==> config.mk <==
export PLATFORM = asap7
export DESIGN_NAME = if_id_queue
export DESIGN_NICKNAME = d
export VERILOG_FILES = /design/src/rtl/if_id_queue.sv
export SDC_FILE = /design/constraint.sdc
export NUM_CORES = 1
export LEC_CHECK = 0
export CAP_MARGIN = 20
export CORE_ASPECT_RATIO = 1.75
export CORE_MARGIN = 1.5
export CORE_UTILIZATION = 55
export CORNER = WC
export CTS_CLUSTER_DIAMETER = 15
export DETAILED_ROUTE_END_ITERATION = 6
export DONT_BUFFER_PORTS = 1
export PLACE_DENSITY = 0.76
export SYNTH_ARGS = -nofsm -noshare
export SYNTH_HDL_FRONTEND = slang
export SYNTH_SLANG_ARGS = --single-unit
==> constraint.sdc <==
# times in ps, capacitances in fF
create_clock -name clk -period 761 [get_ports clk]
set_input_delay 152.2 -clock clk [delete_from_list [all_inputs] [get_ports clk]]
set_output_delay 152.2 -clock clk [all_outputs]
set_load 0.5 [all_outputs]
==> src/rtl/if_id_queue.sv <==
// IF/ID instruction queue: DEPTH-word circular buffer feeding a registered
// valid/ready output that assembles short (1-word) and long (2-word) instructions.
// Optional legacy bubble mode is enabled by defining IF_ID_QUEUE_BUBBLE_EN.
module if_id_queue #(
  parameter int unsigned       DATA_W   = 16,
  parameter int unsigned       DEPTH    = 4,
  parameter int unsigned       LONG_BIT = 15,
  parameter logic [DATA_W-1:0] NOP_WORD = 16'h0F00,
  parameter int unsigned       CNT_W    = $clog2(DEPTH + 1)
) (
  input  logic              clk,
  input  logic              reset_n,
  input  logic [DATA_W-1:0] fetch_data_in,
  input  logic              fetch_valid_in,
  output logic              fetch_ready_out,
  input  logic              flush_in,
  output logic [DATA_W-1:0] instruc_out,
  output logic [DATA_W-1:0] imediat_out,
  output logic              long_out,
  output logic              valid_out,
  input  logic              ready_in,
  output logic [CNT_W-1:0]  count_out
);

  localparam int unsigned PtrW = (DEPTH > 1) ? $clog2(DEPTH) : 1;

`ifdef IF_ID_QUEUE_BUBBLE_EN
  localparam bit BubbleEn = 1'b1;
`else
  localparam bit BubbleEn = 1'b0;
`endif

  function automatic logic [PtrW-1:0] ptr_inc(input logic [PtrW-1:0] p);
    return (p == PtrW'(DEPTH - 1)) ? '0 : p + PtrW'(1);
  endfunction

  logic [DATA_W-1:0] mem_q [DEPTH];
  logic [PtrW-1:0]   rd_ptr_q, rd_ptr_d, wr_ptr_q, wr_ptr_d;
  logic [CNT_W-1:0]  count_q, count_d;
  logic [DATA_W-1:0] instr_q, instr_d, imm_q, imm_d;
  logic              long_q, long_d, valid_q, valid_d;

  logic [PtrW-1:0]   rd_ptr_1, rd_ptr_2;
  logic [DATA_W-1:0] head, head_next;
  logic              head_long, complete, load, push;
  logic [1:0]        pop_n;

  assign rd_ptr_1  = ptr_inc(rd_ptr_q);
  assign rd_ptr_2  = ptr_inc(rd_ptr_1);
  assign head      = mem_q[rd_ptr_q];
  assign head_next = mem_q[rd_ptr_1];
  assign head_long = head[LONG_BIT];

  // Ready looks only at the registered count so it never depends on a same-cycle pop.
  assign fetch_ready_out = (count_q < CNT_W'(DEPTH)) && !flush_in;
  assign push            = fetch_valid_in && fetch_ready_out;

  assign complete = head_long ? (count_q >= CNT_W'(2)) : (count_q >= CNT_W'(1));
  assign load     = (!valid_q || ready_in) && complete && !flush_in;
  assign pop_n    = load ? (head_long ? 2'd2 : 2'd1) : 2'd0;

  always_comb begin
    rd_ptr_d = rd_ptr_q;
    wr_ptr_d = wr_ptr_q;
    count_d  = count_q;
    instr_d  = instr_q;
    imm_d    = imm_q;
    long_d   = long_q;
    valid_d  = valid_q;

    if (flush_in) begin
      rd_ptr_d = '0;
      wr_ptr_d = '0;
      count_d  = '0;
      instr_d  = NOP_WORD;
      imm_d    = '0;
      long_d   = 1'b0;
      valid_d  = BubbleEn;
    end else begin
      if (push) begin
        wr_ptr_d = ptr_inc(wr_ptr_q);
      end
      count_d = count_q + CNT_W'(push) - CNT_W'(pop_n);

      if (load) begin
        instr_d  = head;
        imm_d    = head_long ? head_next : '0;
        long_d   = head_long;
        valid_d  = 1'b1;
        rd_ptr_d = head_long ? rd_ptr_2 : rd_ptr_1;
      end else if ((valid_q && ready_in) || (BubbleEn && !valid_q)) begin
        // Output consumed (or idle in bubble mode) with nothing complete behind it.
        instr_d = NOP_WORD;
        imm_d   = '0;
        long_d  = 1'b0;
        valid_d = BubbleEn;
      end
    end
  end

  always_ff @(posedge clk or negedge reset_n) begin
    if (!reset_n) begin
      rd_ptr_q <= '0;
      wr_ptr_q <= '0;
      count_q  <= '0;
      instr_q  <= NOP_WORD;
      imm_q    <= '0;
      long_q   <= 1'b0;
      valid_q  <= 1'b0;
    end else begin
      rd_ptr_q <= rd_ptr_d;
      wr_ptr_q <= wr_ptr_d;
      count_q  <= count_d;
      instr_q  <= instr_d;
      imm_q    <= imm_d;
      long_q   <= long_d;
      valid_q  <= valid_d;
    end
  end

  // Storage needs no reset: count_q gates every read.
  always_ff @(posedge clk) begin
    if (push) begin
      mem_q[wr_ptr_q] <= fetch_data_in;
    end
  end

  assign instruc_out = instr_q;
  assign imediat_out = imm_q;
  assign long_out    = long_q;
  assign valid_out   = valid_q;
  assign count_out   = count_q;

endmodule

# Word level (Yosys, flattened, before mapping)
# Memory sizes are Yosys's and may differ from the RTL's.
# Cells that the tools add are included.
[op_classes] eq_ne=3 n_reduce_logical=11 magnitude_cmp=3 n_addsub=5 n_mux=26
[ops] cell="$mux W16" n=7
[ops] cell="$mux W2" n=10
[ops] cell="$mux W1" n=8
[ops] cell="$add A2 B1 Y2 const B" n=3
[ops] cell="$eq A2 B2 Y1 const B" n=3
[ops] cell="$logic_and A1 B1 Y1" n=5
[ops] cell="$reduce_bool A2 Y1" n=2
[ops] cell="$add A3 B1 Y3" n=1
[ops] cell="$ge A3 B1 Y1 const B" n=1
[ops] cell="$ge A3 B2 Y1 const B" n=1
[ops] cell="$lt A3 B3 Y1 const B" n=1
[ops] cell="$mux W3" n=1
[ops] cell="$reduce_bool A3 Y1" n=1
[ops] cell="$sub A3 B2 Y3" n=1
[ops] cell="$logic_not A1 Y1" n=2
[ops] cell="$logic_or A1 B1 Y1" n=1
[word_totals] mem_count=1 ramBits=64 output_inout_bits=38 elab_cells=56 ff_bits=41 input_bits=21
[memory_table] memory="mem_q" words=4 word_bits=16 rd=2 rd_clocked_by_memory_dff=0 write_ports=1 line="37" source="logic [DATA_W-1:0] mem_q [DEPTH];"

# Depth between registers and ports, before layout
# Gate-level depths: netlist (run 1).
[logic_depth] ltp_word=7 depth_mapped=10 depth_no_buf=8

# Least setup slack after synthesis (run 1)
# OpenSTA, ideal clock, no wires.
[synth_path] path_type="input to register" startpoint="in flush_in" endpoint="reg count_q[2], in the netlist count_out[2]" setup_time_ps=35.5 slack_ps=171.1 path_stages=10 t_arrival_ps=554.4 required_ps=725.5 n_path_buf=2 path_cell_list="BUFx2 > INVx2 > BUFx2 > AND3x1 > OA21x2 > XNOR2x2 > FAx1 > XNOR2x2 > OAI21x1 > AND3x1"
[synth_between] elab_chain_cells=6 word_cells_on_any_way=8 cone_classes="2 x add/sub; 2 x mux; 4 x reduce/logical"
[synth_lines] element="start, declared" line="16" source="input logic flush_in,"
[synth_lines] element="$logic_not A1 Y1" line="55, 59"
[synth_lines] element="$logic_and A1 B1 Y1" line="55" source="assign fetch_ready_out = (count_q < CNT_W'(DEPTH)) && !flush_in;"
[synth_lines] element="$logic_and A1 B1 Y1" line="56" source="assign push = fetch_valid_in && fetch_ready_out;"
[synth_lines] element="$add A3 B1 Y3" line="83" source="count_d = count_q + CNT_W'(push) - CNT_W'(pop_n);"
[synth_lines] element="$sub A3 B2 Y3" line="83"
[synth_lines] element="$mux W3 *" line="71" source="if (flush_in) begin"
[synth_lines] element="via count_d[2]" line="39" source="logic [CNT_W-1:0] count_q, count_d;"
[synth_lines] element="end signal, assigned" line="113" source="count_q <= count_d;"
[synth_lines] element="end, declared" line="39"
# Mark *: on every way through the listed nets, which the timed path passes. The rest lies on a longest branch.
# A chain may end at the register's enable or synchronous reset.

# Worst setup path in the final report (run 1)
[layout_path] startpoint="reg rd_ptr_q[0]" endpoint="reg instr_q[7], in the netlist instruc_out[7]"
[layout_between] elab_chain_cells=6 word_cells_on_any_way=7 cone_classes="3 x mux; 3 x reduce/logical; 1 x memory"
[layout_lines] element="start, declared" line="38" source="logic [PtrW-1:0] rd_ptr_q, rd_ptr_d, wr_ptr_q, wr_ptr_d;"
[layout_lines] element="start signal, assigned" line="111" source="rd_ptr_q <= rd_ptr_d;"
[layout_lines] element="$mem_v2 Z4 W16 *"
[layout_lines] element="$mux W1" line="58" source="assign complete = head_long ? (count_q >= CNT_W'(2)) : (count_q >= CNT_W'(1));"
[layout_lines] element="$logic_and A1 B1 Y1 (2 in series)" line="59" source="assign load = (!valid_q || ready_in) && complete && !flush_in;"
[layout_lines] element="$mux W16" line="85" source="if (load) begin"
[layout_lines] element="$mux W16" line="71"
[layout_lines] element="end signal, assigned" line="114" source="instr_q <= instr_d;"
[layout_lines] element="end, declared" line="40" source="logic [DATA_W-1:0] instr_q, instr_d, imm_q, imm_d;"
# Every way passes the cells marked *; elsewhere a longest branch is shown, timed or not.

==> results of run 1 <==
## worst paths after layout
| kind | startpoint | to | slack (ps) |
|---|---|---|---|
| max in group asynchronous | reset_n | instruc_out[8] | 709 |
| hold / removal | reset_n | count_out[1] | 10 |
| hold reg to reg | imediat_out[7] | imediat_out[7] | 82 |
| min in group clk | flush_in | valid_out | 29 |
| setup / recovery | rd_ptr_q[0] | instruc_out[7] | 173 |
| setup reg to reg | rd_ptr_q[0] | instruc_out[7] | 173 |
## logic make-up after synthesis
kind of cell	Yosys count
other	1
XOR/XNOR	3
adder cells (fa/ha/maj)	1
flip-flops	104
AND/OR/NAND/NOR	157
buffers and inverters	138
AO/OA/AOI/OAI	208
## flip-flops by register name, summed over array words and instances (netlist names)
name         cells
count_out        3
valid_out        1
imediat_out     16
mem_q           64
instruc_out     16
rd_ptr_q         2
wr_ptr_q         2
## routing by layer
metal,wire length (um),GRT usage,share of wire
M7,0,0,0
M2,538,0.173,0.36
M3,767,0.168,0.52
M4,129,0.0198,0.087
M6,0,0,0
M5,47,0.0262,0.032
## critical path, stage by stage (launching register included)
cell and delay [ps]:
DFFASRHQNx1 131, INVx4 69, AOI211x1 74, OA31x2 69, AOI22x1 124, BUFx2 84, OAI22x1 23
## Yosys cell counts, types with 2 or more instances
cell type,instances
AND2x2,21
AND3x1,6
AND4x1,24
AO211x2,2
AO21x1,73
AOI211x1,2
AOI21x1,14
BUFx2,42
BUFx3,6
BUFx6f,2
DFFASRHQNx1,40
DFFHQNx1,64
INVx1,86
NAND2x1,61
NOR2x1,32
NOR3x1,2
OA211x2,33
OA21x2,46
OA22x2,4
OA31x2,2
OAI21x1,4
OAI22x1,27
OR2x2,2
OR3x1,8
XNOR2x2,3
## final cells by class
type,count,area [um^2]
Multi-Input combinational cell,369,37.9
Clock inverter,3,0.496
Tie cell,40,1.75
Clock buffer,13,2.30
Tap cell,116,3.38
Sequential cell,104,33.8
Fill cell,712,57.3
Timing Repair Buffer,14,1.22
Inverter,88,3.91
## metrics by stage
| stage | utilization | std cells |
|---|---|---|
| detailed placement | 0.577 | 731 |
| CTS | 0.597 | 747 |
| floorplan | - | 651 |
| global placement | 0.577 | 731 |
| global route | 0.597 | 747 |
| finish | 0.597 | 747 |
## layout by cell type, fill, tap and decap left out, types with 2 or more instances in the layout
| master | instances |
|---|---|
| BUFx4 | 9 |
| TIEHIx1 | 40 |
| DFFHQNx1 | 64 |
| INVx1 | 86 |
| OA22x2 | 4 |
| OR2x2 | 2 |
| BUFx24 | 3 |
| AOI21x1 | 14 |
| OR3x1 | 8 |
| NOR2x1 | 32 |
| NOR3x1 | 2 |
| OA31x2 | 2 |
| DFFASRHQNx1 | 40 |
| OAI22x1 | 27 |
| AND3x1 | 6 |
| NAND2x1 | 61 |
| AOI211x1 | 2 |
| BUFx2 | 11 |
| AND2x2 | 21 |
| AO21x1 | 73 |
| OAI21x1 | 4 |
| AO211x2 | 2 |
| XNOR2x2 | 3 |
| OA211x2 | 33 |
| AND4x1 | 24 |
| BUFx6f | 2 |
| OA21x2 | 46 |
## power groups by stage
stage	registers, mW	clock network, mW	logic, mW
2_1_floorplan	0.242	0	0.310
6_report	0.244	0.0940	0.330
3_5_place_dp	0.249	0	0.329
3_3_place_gp	0.248	0	0.324
5_1_grt	0.247	0.0977	0.348
4_1_cts	0.244	0.0945	0.330
==> impl_metrics.tcl, run 1 <==
set metrics [dict create \
    status "finished, final reports clean" \
    critPathMaxFanout 28 \
    p_leak_nw 870 \
    synthSimpleGateAreaFrac 0.179 \
    grt_pass1_wl_um 2420 \
    drc_errors 0 \
    drt-pass1-iter-count 4 \
    yosys.area.top_type "DFFHQNx1" \
    p_per_area_nw_per_um2 7880 \
    syn_to_final_growth_pct 6.58 \
    grt_pass1_vias 4836 \
    seq_area_frac_synth 0.425 \
    worst_slew_pin_slew_ps 257 \
    fin_ws_ps 173 \
    track_usage 0.0797 \
    die_area_um2 229 \
    dp_slack_ps 182 \
    syn_avg_cell_area_um2 0.130 \
    layout.nets 648 \
    hp-class "input port to async pin" \
    synth_top_area_share 0.235 \
    die_x_um 12.1 \
    grt_max_degree 74 \
    post-route-min-period_ps 588 \
    overflow 0 \
    max_slew_margin 0.197 \
    cts_tree "built" \
    swShare 0.371 \
    cts_max_level 3 \
    io_pins 59 \
    synth_comb_area_leader "compound AO/OA/AOI/OAI gates" \
    ys.warnings.count 1 \
    placementRows 58 \
    finalCritPeriodShare 0.773 \
    yosysUniqueCellTypes 31 \
    drtIter0Drc 159 \
    fmax_mhz 1700 \
    core_um2 142 \
    postPlaceCellArea_um2 82.0 \
    seq_power_share 0.365 \
    finalHoldViolCount 0 \
    critPathCaptureType "flop" \
    holdWs_ps 9.70 \
    worstPathRequired_ps 850 \
    crit_type "flop to flop" \
    root_buffer "BUFx4" \
    tns_ps 0 \
    combPwrFrac 0.494 \
    cp.arrival_ps 677 \
    synthesis.area_um2 79.5 \
    cts_buffers 9 \
    wl_per_cell_um 1.98 \
    cts_resized 0 \
    synth_compound_area_frac 0.288 \
    clockPowerShare 0.141 \
    die_h_um 18.9 \
    syn_inst 612 \
    clkTransAtPathRegs_ps 49 \
    synth_ff_type "DFFHQNx1" \
    finalWirelength_um 1480 \
    slew_violations 0 \
    via_per_inst 6.99 \
    total_power_mw 0.668 \
    place.gp.congestion 0.524 \
    power.switching_mw 0.248 \
    clkLatencyLatePin_ps 100 \
    cts_hold_buf 0 \
    synth_area_leaders "DFFHQNx1, DFFASRHQNx1, AO21x1, NAND2x1, OA21x2" \
    ys_ff_latch 104 \
    finClkSkew_ps 9.35 \
    async_flop_share 0.385 \
    hpwl_um 1060 \
    portBuffers 0 \
    vdd_drop_max_v 0.00299 \
    setup_viol 0 \
    fin_area_um2 84.8 \
    synthAdderAreaFrac 0.00257 \
    ctsLongestPathBuffers 2 \
    rr_worst_depth 6 \
    start_util 0.560 \
    maxCapViolCount 0 \
    ant_nets 0 \
    antenna_cells 0 \
    via_count 5219 \
    synth-xor-area-share 0.00605 \
    drive_above_1_share 0.230 \
    rsz0062_at_grt "false" \
    p_int_mw 0.419 \
    crit_path_start_kind "flop" \
    cts_sinks 104 \
    cts_setup_buffers 0 \
]
Note: power is estimated with default switching activity, not from simulation.
==> inputs of run 2 (changes only) <==
--- a/config.mk
+++ b/config.mk
@@ -5,6 +5,7 @@
 export SDC_FILE = /design/constraint.sdc
 export NUM_CORES = 1
 export LEC_CHECK = 0
+export ABC_AREA = 1
 export CAP_MARGIN = 20
 export CORE_ASPECT_RATIO = 1.75
 export CORE_MARGIN = 1.5
@@ -13,7 +14,7 @@
 export CTS_CLUSTER_DIAMETER = 15
 export DETAILED_ROUTE_END_ITERATION = 6
 export DONT_BUFFER_PORTS = 1
-export PLACE_DENSITY = 0.76
+export PLACE_DENSITY = 0.79
 export SYNTH_ARGS = -nofsm -noshare
 export SYNTH_HDL_FRONTEND = slang
 export SYNTH_SLANG_ARGS = --single-unit
==> constraint.sdc (replaced) <==
# times in ps, capacitances in fF
create_clock -name clk -period 520 [get_ports clk]
set_input_delay 104 -clock clk [delete_from_list [all_inputs] [get_ports clk]]
set_output_delay 104 -clock clk [all_outputs]
set_load 0.5 [all_outputs]
==> impl_metrics.tcl, run 2 <==
set metrics [dict create \
    layout.nets 642 \
    fin_ws_ps -5.04 \
    ff_latch_area_um2 33.8 \
    via_count 5102 \
    ys_ff_latch 104 \
    setup_viol 1 \
    finalCritPeriodShare 1.01 \
    finalWirelength_um 1440 \
    grt_pass1_vias 4790 \
    wl_per_cell_um 1.96 \
    critPathMaxFanout 3 \
    crit_start "rd_ptr_q[0]" \
    syn_inst 581 \
    synthesis.area_um2 75.7 \
    ys.warnings.count 1 \
    synth-xor-area-share 0.00847 \
    placed_cells 719 \
    fillers 745 \
    synth_area_leaders "DFFHQNx1, DFFASRHQNx1, AO21x1, NAND2x1, OAI21x1" \
    start_util 0.556 \
    regMostFlops "mem_q" \
    via_per_inst 6.91 \
    postPlaceCellArea_um2 79.4 \
    syn_to_final_growth_pct 8.01 \
    worst_slew_pin_slew_ps 228 \
    path_delay_family "simple AND/OR/NAND/NOR gates" \
    drt-pass1-iter-count 4 \
    io_pins 59 \
    rr_worst_depth 11 \
    finalHoldViolCount 0 \
    rsz0062_at_grt "true" \
    finClkSkew_ps 7.57 \
    path_depth 11 \
    rrSetupSlack_ps -5 \
    final_common_cell "AO21x1" \
    core_um2 136 \
    synthSimpleGateAreaFrac 0.156 \
    max_slew_margin 0.287 \
    hpwl_um 1000 \
    vdd_drop_max_v 0.00341 \
    crit_end "count_out[2]" \
    cts_tree "built" \
    route.m3.wl_um 777 \
    cp.arrival_ps 595 \
    cts_buffers 9 \
    critPathCaptureType "flop" \
    grt_max_degree 56 \
    ant_nets 0 \
    tns_ps -5.04 \
    clkTransAtPathRegs_ps 44 \
    drc_errors 0 \
    yosysUniqueCellTypes 29 \
    ctsLongestPathBuffers 2 \
    multi_input_area_um2 35.3 \
    synth_top_area_share 0.246 \
    stdcell_count 738 \
    synth_compound_area_frac 0.299 \
    violations "negative setup slack" \
    p_per_area_nw_per_um2 11200 \
    post-route-min-period_ps 525 \
    antenna_cells 0 \
    drtIter0Drc 136 \
    root_buffer "BUFx4" \
    maxCapViolCount 0 \
    portBuffers 0 \
    overflow 0 \
    placementRows 57 \
    die_h_um 18.5 \
    async_flop_share 0.385 \
    most-common-layout-cells "AO21x1, INVx1, DFFHQNx1" \
    slowest_delay_ps 120 \
    synthAdderAreaFrac 0.00270 \
    synth_commonest_cells "AO21x1, INVx1, DFFHQNx1" \
    syn_avg_cell_area_um2 0.130 \
    cp_cell_sequence "BUFx3, NOR2x1, OAI21x1, NAND3x1, AOI21x1, NAND2x2, XOR2x2, FAx1, XOR2x2, AND2x2, NOR2x1" \
    largest_reg_flops 64 \
    worstPathRequired_ps 590 \
    fmax_mhz 1900 \
    grt_pass1_wl_um 2320 \
    critical_path.reg2reg.endpoint "count_out[2]" \
    synth_comb_area_leader "compound AO/OA/AOI/OAI gates" \
    crit_type "flop to flop" \
    die_x_um 11.9 \
    p_leak_nw 857 \
    hp-class "input port to async pin" \
    crit_slowest_cell "DFFASRHQNx1" \
    die_area_um2 220 \
    crit_path_start_kind "flop" \
    wl_m2_um 464 \
    clkLatencyLatePin_ps 97 \
    track_usage 0.0818 \
    synth.most_common_cell "AO21x1" \
    synth_ff_type "DFFHQNx1" \
    seq_area_frac_synth 0.447 \
    final_util 0.600 \
    fin_area_um2 81.8 \
    r2r-start "rd_ptr_q[0]" \
    holdWs_ps 5.59 \
    cts_sinks 104 \
    yosys.area.top_type "DFFHQNx1" \
    place.gp.congestion 0.530 \
    drive_above_1_share 0.157 \
    wl_m4_um 159 \
    path_buf_inv 1 \
    status "complete, but fails checks" \
    cts_max_level 3 \
    slew_violations 0 \
]
-- run 2: how the worst min path moves through the flow --
stage                      endpoint              from  slack [ps]
floorplan           instruc_out[10]           reset_n          61
global placement    instruc_out[11]           reset_n          73
detailed placement  instruc_out[11]           reset_n          73
CTS                  instruc_out[0]           reset_n           4
global route            mem_q[1][6]  fetch_data_in[6]           1
finish               instruc_out[0]           reset_n           6
-- run 2: repair_timing --
action                                 in CTS  in global routing
setup buffers                               2                  1
cloned                                      0                  0
endpoints found under the hold margin      40                  0
setup endpoints to repair                   1                  1
pin swaps                                   6                  2
hold buffers                                1                  0
-- run 2: layer usage --
layer  vias up  track usage  part of all wire
M7           -            0                 0
M6           0            0                 0
M5           0       0.0205             0.029
M4          49       0.0281              0.11
M3         303        0.178              0.54
M2        2785        0.170              0.32
M1        1965            -                 -
-- run 2: cell type report --
type / instances / share of cell area
clock buffer: 14 / 0.0232
tap: 114 / 0.0406
timing repair buffer: 29 / 0.0294
sequential: 104 / 0.414
inverter: 70 / 0.0389
tie: 40 / 0.0214
multi-input combinational: 366 / 0.432
clock inverter: 1 / 0.000891
-- run 2: stage by stage --
step                worst slack (ps)  power (mW)
global placement                9.65       0.795
CTS                            0.405       0.914
global route                   -19.1       0.949
detailed placement             -2.02       0.803
floorplan                      -31.9       0.763
finish                         -5.04       0.915
-- run 2: report_power, final --
group          internal, mW  leakage, nW  switching [mW]
Clock                0.0544         35.2          0.0578
Sequential            0.315          285          0.0690
Combinational         0.214          537           0.205
Total                 0.583          857           0.331
-- run 2: cells by family after synthesis --
kind of cell / Yosys count
AO/OA/AOI/OAI: 230
AND/OR/NAND/NOR: 131
buffers and inverters: 110
flip-flops: 104
XOR/XNOR: 4
adder cells (fa/ha/maj): 1
other: 1
